### src/rtl/wb_pkg.sv
// Shared sizes and the queue entry layout for the write-back buffer.
// Latency: n/a (types and constants only).
// Backpressure: n/a.
package wb_pkg;

  localparam int DEPTH  = 4;
  localparam int DATA_W = 16;
  localparam int REG_W  = 3;
  localparam int PTR_W  = $clog2(DEPTH);
  localparam int CNT_W  = PTR_W + 1;

  typedef struct packed {
    logic              vld;
    logic [REG_W-1:0]  sel;
    logic [DATA_W-1:0] data;
  } wb_entry_t;

endpackage

### src/rtl/wb_write_buffer_if.sv
// Bundles the enqueue handshake, RF write port, lookup ports and occupancy.
// Latency: n/a (wiring only).
// Backpressure: in_ready from the buffer gates in_valid from the producer.
interface wb_write_buffer_if;
  import wb_pkg::*;

  logic              in_valid;
  logic              in_ready;
  logic [REG_W-1:0]  in_regsel;
  logic [DATA_W-1:0] in_data;

  logic              rf_write;
  logic [REG_W-1:0]  rf_writeregsel;
  logic [DATA_W-1:0] rf_writedata;

  logic [REG_W-1:0]  lk1_regsel;
  logic              lk1_hit;
  logic [DATA_W-1:0] lk1_data;
  logic [REG_W-1:0]  lk2_regsel;
  logic              lk2_hit;
  logic [DATA_W-1:0] lk2_data;

  logic [CNT_W-1:0]  count;

  // Producer / decode side.
  modport master (
    output in_valid, in_regsel, in_data, lk1_regsel, lk2_regsel,
    input  in_ready, rf_write, rf_writeregsel, rf_writedata,
    input  lk1_hit, lk1_data, lk2_hit, lk2_data, count
  );

  // Buffer side.
  modport slave (
    input  in_valid, in_regsel, in_data, lk1_regsel, lk2_regsel,
    output in_ready, rf_write, rf_writeregsel, rf_writedata,
    output lk1_hit, lk1_data, lk2_hit, lk2_data, count
  );

endinterface

### src/rtl/wb_lookup.sv
// Finds the youngest valid queued entry for a register and returns its data.
// Latency: purely combinational.
// Backpressure: none; evaluated every cycle.
module wb_lookup
  import wb_pkg::*;
(
  input  wb_entry_t         entries [DEPTH],
  input  logic [PTR_W-1:0]  tail,
  input  logic [REG_W-1:0]  regsel,
  output logic              hit,
  output logic [DATA_W-1:0] data
);

  // Walk from tail-1 backwards; invalid slots mark the region past head, the first match is the youngest.
  always_comb begin
    logic [PTR_W-1:0] idx;
    hit  = 1'b0;
    data = '0;
    idx  = '0;
    for (int k = 1; k <= DEPTH; k++) begin
      idx = tail - PTR_W'(k);
      if (!hit && entries[idx].vld && (entries[idx].sel == regsel)) begin
        hit  = 1'b1;
        data = entries[idx].data;
      end
    end
  end

endmodule

### src/rtl/wb_write_buffer.sv
// Queues (regsel, data) results ahead of the RF write port, drains one per cycle, serves forwarding lookups.
// Latency: an entry enqueued into an empty queue is presented to the RF the next cycle, written one edge later.
// Backpressure: in_ready drops only when all entries are occupied; a same-cycle drain does not free a slot.
module wb_write_buffer
  import wb_pkg::*;
(
  input  logic             clk,
  input  logic             rst,
  wb_write_buffer_if.slave bus
);

  wb_entry_t        entries [DEPTH];
  logic [PTR_W-1:0] head;
  logic [PTR_W-1:0] tail;
  logic [CNT_W-1:0] cnt;
  logic             ready;
  logic             do_enq;
  logic             do_drn;

  // The RF never stalls, so one drain per cycle normally keeps occupancy low;
  // the full check still guards the queue against any burst pattern.
  assign ready  = (cnt != CNT_W'(DEPTH));
  assign do_enq = bus.in_valid & ready;
  assign do_drn = (cnt != '0);

  assign bus.in_ready       = ready;
  assign bus.count          = cnt;
  assign bus.rf_write       = do_drn;
  assign bus.rf_writeregsel = entries[head].sel;
  assign bus.rf_writedata   = entries[head].data;

  // Entry array, pointers and occupancy; reset discards anything in flight.
  always_ff @(posedge clk or negedge rst) begin
    if (!rst) begin
      for (int i = 0; i < DEPTH; i++) begin
        entries[i] <= '0;
      end
      head <= '0;
      tail <= '0;
      cnt  <= '0;
    end else begin
      if (do_enq) begin
        entries[tail] <= '{vld: 1'b1, sel: bus.in_regsel, data: bus.in_data};
        tail          <= tail + 1'b1;
      end
      if (do_drn) begin
        entries[head].vld <= 1'b0;
        head              <= head + 1'b1;
      end
      case ({do_enq, do_drn})
        2'b10:   cnt <= cnt + 1'b1;
        2'b01:   cnt <= cnt - 1'b1;
        default: cnt <= cnt;
      endcase
    end
  end

  wb_lookup u_lk1 (
    .entries (entries),
    .tail    (tail),
    .regsel  (bus.lk1_regsel),
    .hit     (bus.lk1_hit),
    .data    (bus.lk1_data)
  );

  wb_lookup u_lk2 (
    .entries (entries),
    .tail    (tail),
    .regsel  (bus.lk2_regsel),
    .hit     (bus.lk2_hit),
    .data    (bus.lk2_data)
  );

endmodule

### src/flat_wrapper.sv
// flat-port wrapper written by rule: the top's interface ports become plain ports
module wb_write_buffer_flat import wb_pkg::*;
  (clk, rst, bus_in_valid, bus_in_regsel, bus_in_data, bus_lk1_regsel, bus_lk2_regsel, bus_in_ready, bus_rf_write, bus_rf_writeregsel, bus_rf_writedata, bus_lk1_hit, bus_lk1_data, bus_lk2_hit, bus_lk2_data, bus_count);
  wb_write_buffer_if bus_i ();
  input  logic clk;
  input  logic rst;
  input wire logic [$bits(bus_i.in_valid)-1:0] bus_in_valid;
  input wire logic [$bits(bus_i.in_regsel)-1:0] bus_in_regsel;
  input wire logic [$bits(bus_i.in_data)-1:0] bus_in_data;
  input wire logic [$bits(bus_i.lk1_regsel)-1:0] bus_lk1_regsel;
  input wire logic [$bits(bus_i.lk2_regsel)-1:0] bus_lk2_regsel;
  output wire logic [$bits(bus_i.in_ready)-1:0] bus_in_ready;
  output wire logic [$bits(bus_i.rf_write)-1:0] bus_rf_write;
  output wire logic [$bits(bus_i.rf_writeregsel)-1:0] bus_rf_writeregsel;
  output wire logic [$bits(bus_i.rf_writedata)-1:0] bus_rf_writedata;
  output wire logic [$bits(bus_i.lk1_hit)-1:0] bus_lk1_hit;
  output wire logic [$bits(bus_i.lk1_data)-1:0] bus_lk1_data;
  output wire logic [$bits(bus_i.lk2_hit)-1:0] bus_lk2_hit;
  output wire logic [$bits(bus_i.lk2_data)-1:0] bus_lk2_data;
  output wire logic [$bits(bus_i.count)-1:0] bus_count;
  assign bus_i.in_valid = bus_in_valid;
  assign bus_i.in_regsel = bus_in_regsel;
  assign bus_i.in_data = bus_in_data;
  assign bus_i.lk1_regsel = bus_lk1_regsel;
  assign bus_i.lk2_regsel = bus_lk2_regsel;
  assign bus_in_ready = bus_i.in_ready;
  assign bus_rf_write = bus_i.rf_write;
  assign bus_rf_writeregsel = bus_i.rf_writeregsel;
  assign bus_rf_writedata = bus_i.rf_writedata;
  assign bus_lk1_hit = bus_i.lk1_hit;
  assign bus_lk1_data = bus_i.lk1_data;
  assign bus_lk2_hit = bus_i.lk2_hit;
  assign bus_lk2_data = bus_i.lk2_data;
  assign bus_count = bus_i.count;
  wb_write_buffer u_core (.clk(clk), .rst(rst), .bus(bus_i));
endmodule
### config.mk
export PLATFORM = ihp-sg13g2
export DESIGN_NAME = wb_write_buffer_flat
export DESIGN_NICKNAME = d
export VERILOG_FILES = /design/src/rtl/wb_pkg.sv /design/src/rtl/wb_write_buffer_if.sv /design/src/rtl/wb_lookup.sv /design/src/rtl/wb_write_buffer.sv /design/src/flat_wrapper.sv
export SDC_FILE = /design/constraint.sdc
export NUM_CORES = 1
export LEC_CHECK = 0
export BUFFER_PORTS_ARGS = -buffer_cell sg13g2_buf_2
export CAP_MARGIN = 20
export CORE_ASPECT_RATIO = 0.6
export CORE_UTILIZATION = 51
export CTS_CLUSTER_DIAMETER = 120
export CTS_CLUSTER_SIZE = 7
export DETAILED_ROUTE_END_ITERATION = 12
export GPL_ROUTABILITY_DRIVEN = 1
export GPL_TIMING_DRIVEN = 0
export MAX_ROUTING_LAYER = Metal4
export PLACE_DENSITY = 0.71
export SYNTH_ARGS = -nofsm -noshare
export SYNTH_HDL_FRONTEND = slang
export SYNTH_SLANG_ARGS = --single-unit
### constraint.sdc
create_clock -name clk -period 2.4 [get_ports clk]
set_clock_uncertainty 0.05 [all_clocks]
set_input_delay 0.48 -clock clk [delete_from_list [all_inputs] [get_ports clk]]
set_output_delay 0.48 -clock clk [all_outputs]
set_load 0.02 [all_outputs]
# Word-level counts from Yosys, hierarchy flattened
# Cells that the tools add are included.
# Widths: inputs -> output; s select.
[totals] regBits=87 in_bits=28 output_inout_bits=58
[op_classes] n_addsub=7 magnitude_cmp=7 n_eq_ne=11 muxes=40 bitwise=6 reduce_logical=24
[ops] operator="$bmux 20 s2" n=5
[ops] operator="$mux 20" n=10
[ops] operator="$bwmux 80" n=2
[ops] operator="$mux 80" n=2
[ops] operator="$mux 16" n=8
[ops] operator="$demux 20 s2" n=2
[ops] operator="$mux 19" n=2
[ops] operator="$eq 3x3->1" n=8
[ops] operator="$logic_and 1x1->1" n=16
[ops] operator="$ge 3x3->1 const B" n=5
[ops] operator="$not 2->3" n=5
[ops] operator="$mux 1" n=8
[ops] operator="$logic_not 1->1" n=6
[ops] operator="$lt 3x1->1 const B" n=2
[ops] operator="$pmux 3 s2" n=1
[ops] operator="$add 2x1->2 const B" n=2
[ops] operator="$sub 2x2->2 const B" n=2
[ops] operator="$add 3x1->3 const B" n=1
[ops] operator="$ne 3x3->1 const B" n=1
[ops] operator="$reduce_bool 3->1" n=1
[ops] operator="$sub 3x1->3 const B" n=1
[ops] operator="$eq 2x1->1 const B" n=1
[ops] operator="$eq 2x2->1 const B" n=1
[ops] operator="$reduce_bool 2->1" n=1
[ops] operator="2 further kinds" n=2

# Depth between registers and ports, before layout
# Gate-level depths: netlist (run 1).
[logic_depth] word_depth=20 depth_mapped=11

# By module
# A second synthesis (run 1) with hierarchy kept.
[unflattened] cells_unflattened=1051 area_unflattened_um2=17523.1
[by_module_without_submodules] mod="wb_lookup" n_inst=2 cells_per_inst=409 area_per_inst_um2=5277.9
[by_module_without_submodules] mod="wb_write_buffer" n_inst=1 cells_per_inst=233 area_per_inst_um2=6967.3

# Worst setup path after synthesis (run 1)
# OpenSTA, ideal clock, no wires.
[synth_timing] path_type="input -> output" from="in bus_lk1_regsel[0]" to="out bus_lk1_data[10]" arrival_ns=1.533 setup_slack_ns=0.337 cell_stages=9 cell_sequence="buf_1 -> xor2_1 -> nor3_2 -> buf_8 -> a221oi_1 -> buf_4 -> buf_16 -> a221oi_1 -> o21ai_1"
[synth_via] elab_chain_cells=15 elab_cells_between_ends=21
[synth_lines] item="start: declaration" line="flat_wrapper.sv:10" rtl="input wire logic [$bits(bus_i.lk1_regsel)-1:0] bus_lk1_regsel;"
[synth_lines] item="$eq 3x3->1" line="wb_lookup.sv:22" rtl="if (!hit && entries[idx].vld && (entries[idx].sel == regsel)) begin"
[synth_lines] item="$logic_and 1x1->1" line="wb_lookup.sv:22"
[synth_lines] item="$mux 1" line="wb_lookup.sv:22"
[synth_lines] item="$logic_not 1->1" line="wb_lookup.sv:22"
[synth_lines] item="$logic_and 1x1->1 (2 in a row)" line="wb_lookup.sv:22"
[synth_lines] item="$mux 1" line="wb_lookup.sv:22"
[synth_lines] item="$logic_not 1->1" line="wb_lookup.sv:22"
[synth_lines] item="$logic_and 1x1->1 (2 in a row)" line="wb_lookup.sv:22"
[synth_lines] item="$mux 1" line="wb_lookup.sv:22"
[synth_lines] item="$logic_not 1->1" line="wb_lookup.sv:22"
[synth_lines] item="$logic_and 1x1->1 (2 in a row)" line="wb_lookup.sv:22"
[synth_lines] item="$mux 16 *" line="wb_lookup.sv:22"
[synth_lines] item="end: declaration" line="flat_wrapper.sv:17" rtl="output wire logic [$bits(bus_i.lk1_data)-1:0] bus_lk1_data;"
# Every way passes the cells marked *; elsewhere a longest branch is shown, timed or not.

# Final worst setup path (run 1)
[layout_timing] from="reg u_core.tail[0]" to="out bus_lk1_data[9]"
[layout_via] elab_chain_cells=20 elab_cells_between_ends=40
[layout_lines] item="start: declaration" line="wb_write_buffer.sv:14" rtl="logic [PTR_W-1:0] tail;"
[layout_lines] item="start signal: assignment" line="wb_write_buffer.sv:44" rtl="tail <= tail + 1'b1;"
[layout_lines] item="$sub 2x1->2" line="wb_lookup.sv:21" rtl="idx = tail - PTR_W'(k);"
[layout_lines] item="$not 2->3 (not written as such)" line="wb_lookup.sv:22, wb_lookup.sv:24"
[layout_lines] item="$bmux 20 s2" line="wb_lookup.sv:22, wb_lookup.sv:24"
[layout_lines] item="$mux 20 (not written as such) (2 in a row)" line="wb_lookup.sv:24" rtl="data = entries[idx].data;"
[layout_lines] item="$eq 3x3->1" line="wb_lookup.sv:22"
[layout_lines] item="$logic_and 1x1->1" line="wb_lookup.sv:22"
[layout_lines] item="$mux 1" line="wb_lookup.sv:22"
[layout_lines] item="$logic_not 1->1" line="wb_lookup.sv:22"
[layout_lines] item="$logic_and 1x1->1 (2 in a row)" line="wb_lookup.sv:22"
[layout_lines] item="$mux 1" line="wb_lookup.sv:22"
[layout_lines] item="$logic_not 1->1" line="wb_lookup.sv:22"
[layout_lines] item="$logic_and 1x1->1 (2 in a row)" line="wb_lookup.sv:22"
[layout_lines] item="$mux 1" line="wb_lookup.sv:22"
[layout_lines] item="$logic_not 1->1" line="wb_lookup.sv:22"
[layout_lines] item="$logic_and 1x1->1 (2 in a row)" line="wb_lookup.sv:22"
[layout_lines] item="$mux 16 *" line="wb_lookup.sv:22"
# Every way passes the cells marked *; elsewhere a longest branch is shown, timed or not. The select of a mux whose other input is x is not followed.

==> impl_metrics.json, run 1 <==
{
  "status": "finished with violations",
  "violations": "fanout limit, setup timing",
  "syn_area_um2": 13080,
  "finalCriticalPeriod_ns": 2.687,
  "grt_antenna_before_repair": 0,
  "root_buffer": "buf_8",
  "first_global_vias": 6598,
  "final-setup-viol-count": 33,
  "route.detailed.drc": 0,
  "first_iter_violations": 740,
  "cts_buffers": 17,
  "synth_top_cell_by_area": "dfrbpq_1",
  "rsz0062_at_grt": "true",
  "yosys_warnings": 1,
  "worst_slack_ns": -0.2874,
  "cap_viol_max_count": 0,
  "synth_simple_gate_area_share_pct": 13.49,
  "synth_most_common_cell": "mux2_1",
  "fin_crit_sh_pct": 112.0,
  "hold_buffers": 0,
  "worstPathMaxFanout": 8,
  "crit_type": "flip-flop to primary output",
  "post-dp-hpwl_mm": 27.78,
  "taps": 0,
  "synth_cell_types": 31,
  "viasPerCell": 7.773,
  "port_buffers": 79,
  "muxShareOfSynthArea_pct": 36.22,
  "maxSlewViolCount": 0,
  "hold_viol_final": 0,
  "worstMarginPinSlew_ns": 0.5615,
  "worstSkewPairLatency_ns": 0.30,
  "clk_pin_slew_ns": 0.03,
  "routedWlPerCell_um": 42.68,
  "yosys-top-cells-count": "137 x mux2_1, 87 x dfrbpq_1, 72 x nor2_1, 57 x mux4_1, 37 x o21ai_1",
  "place_area_um2": 14310,
  "syn_inst": 677,
  "std_cell_rows": 32,
  "crit_chain": "buf_8, mux4_1, xor2_1, nor3_2, buf_8, a221oi_1, buf_4, buf_16, buf_16, a221oi_1, o21ai_1, buf_2",
  "worstSetupEndpointType": "primary output",
  "grt_pass1_wl_mm": 54.10,
  "crit_slowest_cell": "mux4_1",
  "synth_comb_area_leader": "multiplexers",
  "routabilityCongestion": 0.6713,
  "yosysSeqAreaShare_pct": 32.59,
  "grtUsageTotal_pct": 17.32,
  "hold_path.class": "flip-flop to flip-flop",
  "die_y_um": 159.0,
  "synth-seq-cells": 87,
  "dieArea_um2": 38450,
  "cts_sinks": 87,
  "dr.pass1.iters": 5,
  "whs_ns": 0.2821,
  "via_count": 6902,
  "ant_nets": 0,
  "synth_top_area_share_pct": 32.59,
  "final_nets": 909,
  "synthTopCellsByArea": "dfrbpq_1 33%, mux2_1 19%, mux4_1 17%",
  "relSlewSlack_pct": 77.61,
  "h-tree-depth": 4,
  "synth_compound_area_share_pct": 6.853,
  "cpPeakStageDelay_ns": 0.25,
  "clock.fmax_mhz": 372.1,
  "diodes": 0,
  "drive_gt1_share_pct": 25.56,
  "ioPinCount": 86,
  "routed_wl_mm": 37.90,
  "cts_tree": "done",
  "grt.overflow.total": 0,
  "arrival_ns": 2.16,
  "start_util_pct": 52.38,
  "core_um2": 24970,
  "die_w_um": 241.7,
  "cp-start-kind": "flip-flop",
  "clockBufferDepth": 2,
  "avgSynthCellArea_um2": 19.32,
  "synth_ff_type": "dfrbpq_1",
  "dp.cells": 827,
  "syn_nets": 705,
  "fanout_violations": 1,
  "fin_area_um2": 16280,
  "area_growth_pct": 24.45,
  "grt_max_degree": 17,
  "crit_required_ns": 1.87,
  "synth_xor_area_share_pct": 3.330,
  "final_cells": 888
}
-- registers in the layout (all words and copies together) (netlist names) --
register,count
u_core.tail,2
u_core.head,2
u_core.bus.count,3
u_core.entries,80
-- cell type report --
| cell class | instances | area (um2) |
|---|---|---|
| sequential | 87 | 4264 |
| clock buffer | 17 | 749.3 |
| clock inverter | 9 | 48.99 |
| buffer | 73 | 1029 |
| timing repair buffer | 189 | 2239 |
| multi-input combinational | 503 | 7885 |
| fill | 1110 | 8691 |
| inverter | 10 | 59.88 |
-- critical path, delay by kind of cell (launching register included) --
kind / cells / cell delay (ns)
buffers and inverters: 6 / 0.63
AOI/OAI and AO/OA: 3 / 0.43
muxes: 1 / 0.25
DFF: 1 / 0.23
and+or+nand+nor: 1 / 0.19
xor gates and xnor gates: 1 / 0.12
-- layout by cell type, fill, tap and decap left out, drive strengths merged --
master  Yosys  final
a21o        2      2
a21oi       1      1
a221oi     34     34
a22oi       3      3
and2       28     28
and4        3      3
buf        77    279
dfrbpq     87     87
inv        10     19
mux2      141    141
mux4       57     57
nand2       5      5
nand2b      1      1
nand3       6      6
nand4      36     36
nor2       72     72
nor2b      19     19
nor3       22     22
o21ai      37     37
or2         5      5
or3         1      1
xnor2      22     22
xor2        8      8
-- through the flow --
| step | worst slack, ns | TNS, ns | util, % |
|---|---|---|---|
| after floorplan | 0.3369 | 0 | - |
| after global placement | 0.1131 | 0 | 55.25 |
| after detailed placement | -0.8839 | -31.04 | 57.32 |
| after CTS | -0.2576 | -6.250 | 63.23 |
| after global routing | -0.3939 | -9.919 | 65.19 |
| final | -0.2874 | -6.795 | 65.19 |
-- path summary, 6_finish.rpt --
path	from	end	slack (ns)	cells after the start
max reg2reg	u_core.tail[1]	u_core.entries[27]	0.31	12
min in group asynchronous	rst	u_core.entries[50]	0.63	3
max in group asynchronous	rst	u_core.entries[47]	1.10	5
min reg2reg	u_core.bus.count[2]	u_core.bus.count[2]	0.28	1
min	u_core.bus.count[2]	u_core.bus.count[2]	0.28	1
max	u_core.tail[0]	bus_lk1_data[9]	-0.29	12
-- kinds of logic after synthesis --
family	Yosys count
flip-flops	87
AND/OR/NAND/NOR	198
multiplexers	198
buffers and inverters	87
XOR/XNOR	30
AO/OA/AOI/OAI	77
-- what timing repair did --
item	4_1_cts	5_1_grt
gates resized for setup	100	54
setup buffers	20	22
endpoints found under the setup margin	94	38
pin swaps	43	40
-- routing by layer --
| metal | global-route usage, % | routed length (um) | part of all wire [%] |
|---|---|---|---|
| Metal3 | 21.54 | 17940 | 47 |
| Metal2 | 28.50 | 16700 | 44 |
| Metal4 | 0.7776 | 3261 | 8.6 |
| Metal5 | - | 0 | 0 |
Power of run 1 is not shown: default switching activity piles up to over one toggle a cycle in this logic, so the estimate is an artifact.
==> run 2, diff against run 1 <==
--- a/config.mk
+++ b/config.mk
@@ -19,3 +19,4 @@
 export SYNTH_ARGS = -nofsm -noshare
 export SYNTH_HDL_FRONTEND = slang
 export SYNTH_SLANG_ARGS = --single-unit
+export TNS_END_PERCENT = 20
==> run 2 against run 1 <==
  * The flow still finishes with violations (fanout limit, setup timing)
  * Register-to-register slack is essentially flat
  * Design area shrank 2.6%
  * Global-route usage is essentially flat
  * Sequential share of layout area grew 0.70 points
  * Core utilization shrank 1.7 points
  * Critical path depth grew 1
  * Setup slack gained 0.053 ns
  * Wire length shrank 2.0%
==> impl_metrics.json, run 2 (synthesis gave the netlist of run 1 again) <==
{
  "hold_viol_final": 0,
  "worstSkewPairLatency_ns": 0.30,
  "worstPathMaxFanout": 8,
  "rsz0062_at_grt": "true",
  "taps": 0,
  "fin_area_um2": 15850,
  "maxSlewViolCount": 0,
  "final-setup-viol-count": 32,
  "finalCriticalPeriod_ns": 2.635,
  "whs_ns": 0.2821,
  "crit_required_ns": 1.87,
  "dp.cells": 827,
  "cts_sinks": 87,
  "hold_path_startpoint": "u_core.bus.count[2]",
  "die_w_um": 241.7,
  "hold_end": "u_core.bus.count[2]",
  "layout_common_cells": "136 x mux2_1, 122 x buf_2, 86 x dfrbpq_1, 72 x nor2_1, 65 x buf_1",
  "first_iter_violations": 615,
  "largest_register_ffs": 80,
  "violations": "fanout limit, setup timing",
  "root_buffer": "buf_8",
  "routabilityCongestion": 0.6713,
  "timing.rr.end": "u_core.entries[26]",
  "preCtsSetupSlack_ns": -0.8839,
  "worstMarginPinSlew_ns": 0.5684,
  "relSlewSlack_pct": 77.33,
  "r2r_start": "u_core.tail[1]",
  "fin_crit_sh_pct": 109.8,
  "final_nets": 893,
  "crit_chain": "buf_16, buf_16, mux4_1, xor2_1, nor3_2, buf_8, a221oi_1, buf_4, buf_16, buf_16, a221oi_1, o21ai_1, buf_2",
  "clockBufferDepth": 2,
  "grt_max_degree": 17,
  "route.detailed.drc": 0,
  "cts_buffers": 17,
  "viasPerCell": 7.804,
  "cts_tree": "done",
  "arrival_ns": 2.10,
  "diodes": 0,
  "routed_wl_mm": 37.14,
  "grtUsageTotal_pct": 17.27,
  "drive_gt1_share_pct": 24.89,
  "via_count": 6805,
  "grt.overflow.total": 0,
  "std_cell_rows": 32,
  "reg2reg_depth": 12,
  "die_y_um": 159.0,
  "wl_metal2_mm": 16.25,
  "ant_nets": 0,
  "clk_pin_slew_ns": 0.03,
  "core_um2": 24970,
  "hold_depth": 1,
  "dr.pass1.iters": 5,
  "crit_slowest_cell": "dfrbpq_2",
  "routedWlPerCell_um": 42.59,
  "fanout_violations": 1,
  "top_register": "u_core.entries",
  "wl_metal3_mm": 17.74,
  "first_global_vias": 6619,
  "area_growth_pct": 21.23,
  "rrSetupSlack_ns": 0.32,
  "crit_type": "flip-flop to primary output",
  "cp_common_cell": "buf_16",
  "status": "finished with violations",
  "final_cells": 872,
  "port_buffers": 79,
  "cpPeakStageDelay_ns": 0.22,
  "worstSetupEndpointType": "primary output",
  "h-tree-depth": 4,
  "cp-start-kind": "flip-flop",
  "dieArea_um2": 38450,
  "start_util_pct": 52.38,
  "hold_path.class": "flip-flop to flip-flop",
  "post-dp-hpwl_mm": 27.78,
  "grt_pass1_wl_mm": 54.05,
  "grt_antenna_before_repair": 0,
  "ioPinCount": 86,
  "cap_viol_max_count": 0,
  "clock.fmax_mhz": 379.5,
  "place_area_um2": 14310,
  "worst_slack_ns": -0.2348,
  "metal4_length_mm": 3.142,
  "final_common_cell": "mux2_1"
}
==> run 2: changes by cell type in the layout (fill, tap and decap cells not counted), moves of 5 or more <==
cell | before | now
buf_4 | 21 | 28
buf_16 | 27 | 22
buf_1 | 72 | 65
buf_8 | 36 | 26
==> run 2: per-stage QoR <==
step / util [%] / setup TNS (ns)
after floorplan: - / 0
after global placement: 55.25 / 0
after detailed placement: 57.32 / -31.04
after CTS: 62.89 / -6.217
after global routing: 63.50 / -8.621
final: 63.50 / -5.195
==> run 2: what timing repair did <==
action                     in CTS  in global routing
hold buffers                    0                  0
pin swaps                      39                 25
setup buffers                  19                  5
resized for setup              96                 28
setup endpoints to repair      94                 39
==> run 2: worst max-delay path by stage <==
stage	start	end	slack [ns]	cells past startpoint
global placement	bus_lk1_regsel[0]	bus_lk1_data[13]	0.11	10
CTS	u_core.tail[0]	bus_lk2_data[7]	-0.26	14
global route	u_core.tail[0]	bus_lk1_data[9]	-0.36	13
finish	u_core.tail[0]	bus_lk1_data[9]	-0.23	13
floorplan	bus_lk1_regsel[0]	bus_lk1_data[10]	0.34	9
detailed placement	u_core.tail[0]	bus_lk1_data[7]	-0.88	14
==> run 2: routing by layer <==
metal,track usage (%),part of all wire (%)
Metal2,28.42,44
Metal3,21.46,48
Metal4,0.8114,8.5
Metal5,-,0
==> run 2: critical path: cells and delay by family (launching register included) <==
kind / cells / cell delay [ns]
xor+xnor: 1 / 0.13
flops: 1 / 0.22
compound gates: 3 / 0.42
buf+inv: 7 / 0.69
mux: 1 / 0.19
simple gates: 1 / 0.17
==> run 2: cell type report <==
cell class	instances	area (um2)
Buffer	73	914.5
Clock buffer	17	749.3
Inverter	10	59.88
Clock inverter	9	48.99
Multi-Input combinational cell	503	7885
Timing Repair Buffer	173	1932
Sequential cell	87	4264
Fill cell	1168	9112
Power of run 2 is left out for the same reason.
==> run 3, diff against run 2 <==
==> constraint.sdc (replaced) <==
create_clock -name clk -period 3.1 [get_ports clk]
set_clock_uncertainty 0.05 [all_clocks]
set_input_delay 0.62 -clock clk [delete_from_list [all_inputs] [get_ports clk]]
set_output_delay 0.62 -clock clk [all_outputs]
set_load 0.02 [all_outputs]
==> run 3 against run 2 <==
  * Die area unchanged
  * Via count down 3.6%
  * Critical path depth is 2 higher
  * Design area fell by 4.0%
  * The flow finishes with violations (fanout limit)
  * Sequential share of layout area up 1.1 points
  * Hold slack worse by 0.0043 ns
  * Largest cell class unchanged
  * Wire length decreased by 4.1%
  * Highest routed layer unchanged
  * Global-route usage is 0.51 points lower
==> impl_metrics.json, run 3 (synthesis gave the netlist of run 1 again) <==
{
  "clock.fmax_mhz": 337.0,
  "hold_path_startpoint": "u_core.entries[39]",
  "via_count": 6560,
  "grt.overflow.total": 0,
  "hold_path.class": "flip-flop to flip-flop",
  "hold_viol_final": 0,
  "clockBufferDepth": 2,
  "tns_ns": 0,
  "die_y_um": 159.0,
  "crit_type": "flip-flop to primary output",
  "worstSetupEndpointType": "primary output",
  "crit_slowest_cell": "a221oi_1",
  "crit_chain": "buf_8, buf_16, buf_8, mux4_1, xor2_1, nor3_2, buf_8, buf_4, a221oi_1, buf_4, buf_16, buf_2, a221oi_1, o21ai_1, buf_2",
  "maxSlewViolCount": 0,
  "largest_register_ffs": 80,
  "routedWlPerCell_um": 41.71,
  "grt_max_degree": 17,
  "top_register": "u_core.entries",
  "cts_buffers": 17,
  "violations": "fanout limit",
  "port_buffers": 79,
  "dr.pass1.iters": 5,
  "worstSkewPairLatency_ns": 0.30,
  "fanout_violations": 1,
  "startpoint": "u_core.tail[0]",
  "fin_crit_sh_pct": 95.72,
  "taps": 0,
  "r2r_start": "u_core.tail[0]",
  "final_nets": 875,
  "cp-start-kind": "flip-flop",
  "post-dp-hpwl_mm": 27.78,
  "first_global_vias": 6520,
  "final_common_cell": "mux2_1",
  "cp_common_cell": "buf_8",
  "worstMarginPinSlew_ns": 0.5839,
  "rsz0062_at_grt": "false",
  "first_iter_violations": 569,
  "multi_input_area_um2": 7833,
  "grt_antenna_before_repair": 0,
  "routabilityCongestion": 0.6713,
  "std_cell_rows": 32,
  "viasPerCell": 7.681,
  "crit_required_ns": 2.43,
  "area_growth_pct": 16.43,
  "status": "finished with violations",
  "relSlewSlack_pct": 76.71,
  "fin_util_pct": 60.99,
  "root_buffer": "buf_8",
  "fill_cells": 1223,
  "layout_common_cells": "137 x mux2_1, 125 x buf_2, 87 x dfrbpq_1, 73 x buf_1, 72 x nor2_1",
  "cpPeakStageDelay_ns": 0.22,
  "final-setup-viol-count": 0,
  "worstPathMaxFanout": 8,
  "route.detailed.drc": 0,
  "h-tree-depth": 4,
  "cap_viol_max_count": 0,
  "routed_wl_mm": 35.62,
  "core_um2": 24970,
  "die_w_um": 241.7,
  "grt_pass1_wl_mm": 52.58,
  "drive_gt1_share_pct": 21.19,
  "start_util_pct": 52.38,
  "clk_pin_slew_ns": 0.03,
  "diodes": 0,
  "cts_sinks": 87,
  "ioPinCount": 86,
  "ff_latch_area_um2": 4262,
  "dieArea_um2": 38450,
  "arrival_ns": 2.30,
  "cts_tree": "done",
  "finalCriticalPeriod_ns": 2.967,
  "ant_nets": 0,
  "grtUsageTotal_pct": 16.76
}
[run 3: changes by cell type in the layout (fill, tap and decap cells not counted), moves of 2 or more]
cell     before  now
buf_8        26   10
buf_4        28   18
buf_1        65   73
nor3_1       14   20
nor3_2        8    2
buf_16       22   19
buf_2       122  125
nor2b_1      17   19
nor2b_2       2    0
[run 3: timing repair]
item | 4_1_cts | 5_1_grt
resized for setup | 21 | 14
hold buffers | 0 | 0
pin swaps | 2 | 6
setup buffers | 1 | 0
setup endpoints to repair | 32 | 25
[run 3: layout make-up]
class / instances / area share (%)
Sequential cell: 87 / 27.99
Timing Repair Buffer: 151 / 8.830
Clock inverter: 9 / 0.3217
Buffer: 77 / 6.101
Multi-Input combinational cell: 503 / 51.44
Clock buffer: 17 / 4.921
Inverter: 10 / 0.3932
[run 3: per-layer routing]
metal | wire [um] | up-vias | track usage [%]
Metal3 | 17280 | 428 | 21.04
Metal2 | 15770 | 3113 | 27.41
Metal4 | 2565 | 0 | 0.6874
Metal1 | - | 3019 | -
Metal5 | 0 | - | -
[run 3: final timing paths]
| path | to | slack, ns | cells after the start |
|---|---|---|---|
| setup / recovery | bus_lk1_data[13] | 0.13 | 15 |
| hold / removal | u_core.entries[39] | 0.28 | 2 |
| setup reg to reg | u_core.entries[27] | 0.84 | 13 |
| hold reg to reg | u_core.entries[39] | 0.28 | 2 |
| max in group asynchronous | u_core.entries[47] | 1.66 | 5 |
| min in group asynchronous | u_core.entries[50] | 0.76 | 3 |
[run 3: through the flow]
step | area (um2) | hold WS (ns) | setup slack (ns) | cells
global route | 15230 | 0.2971 | 0.007387 | 854
global placement | 13790 | 0.2559 | 0.5331 | 756
CTS | 15160 | 0.2815 | 0.004049 | 854
detailed placement | 14310 | 0.2741 | -0.3239 | 827
floorplan | 13080 | 0.2357 | 0.7569 | 677
finish | 15230 | 0.2779 | 0.1326 | 854
[run 3: worst max-delay path: cells and delay by family (launching register included)]
family	cells	cell delay [ns]
buf+inv	9	0.94
mux	1	0.19
xor+xnor	1	0.13
compound gates	3	0.42
simple gates	1	0.13
flops	1	0.18
Power of run 3 is left out for the same reason.
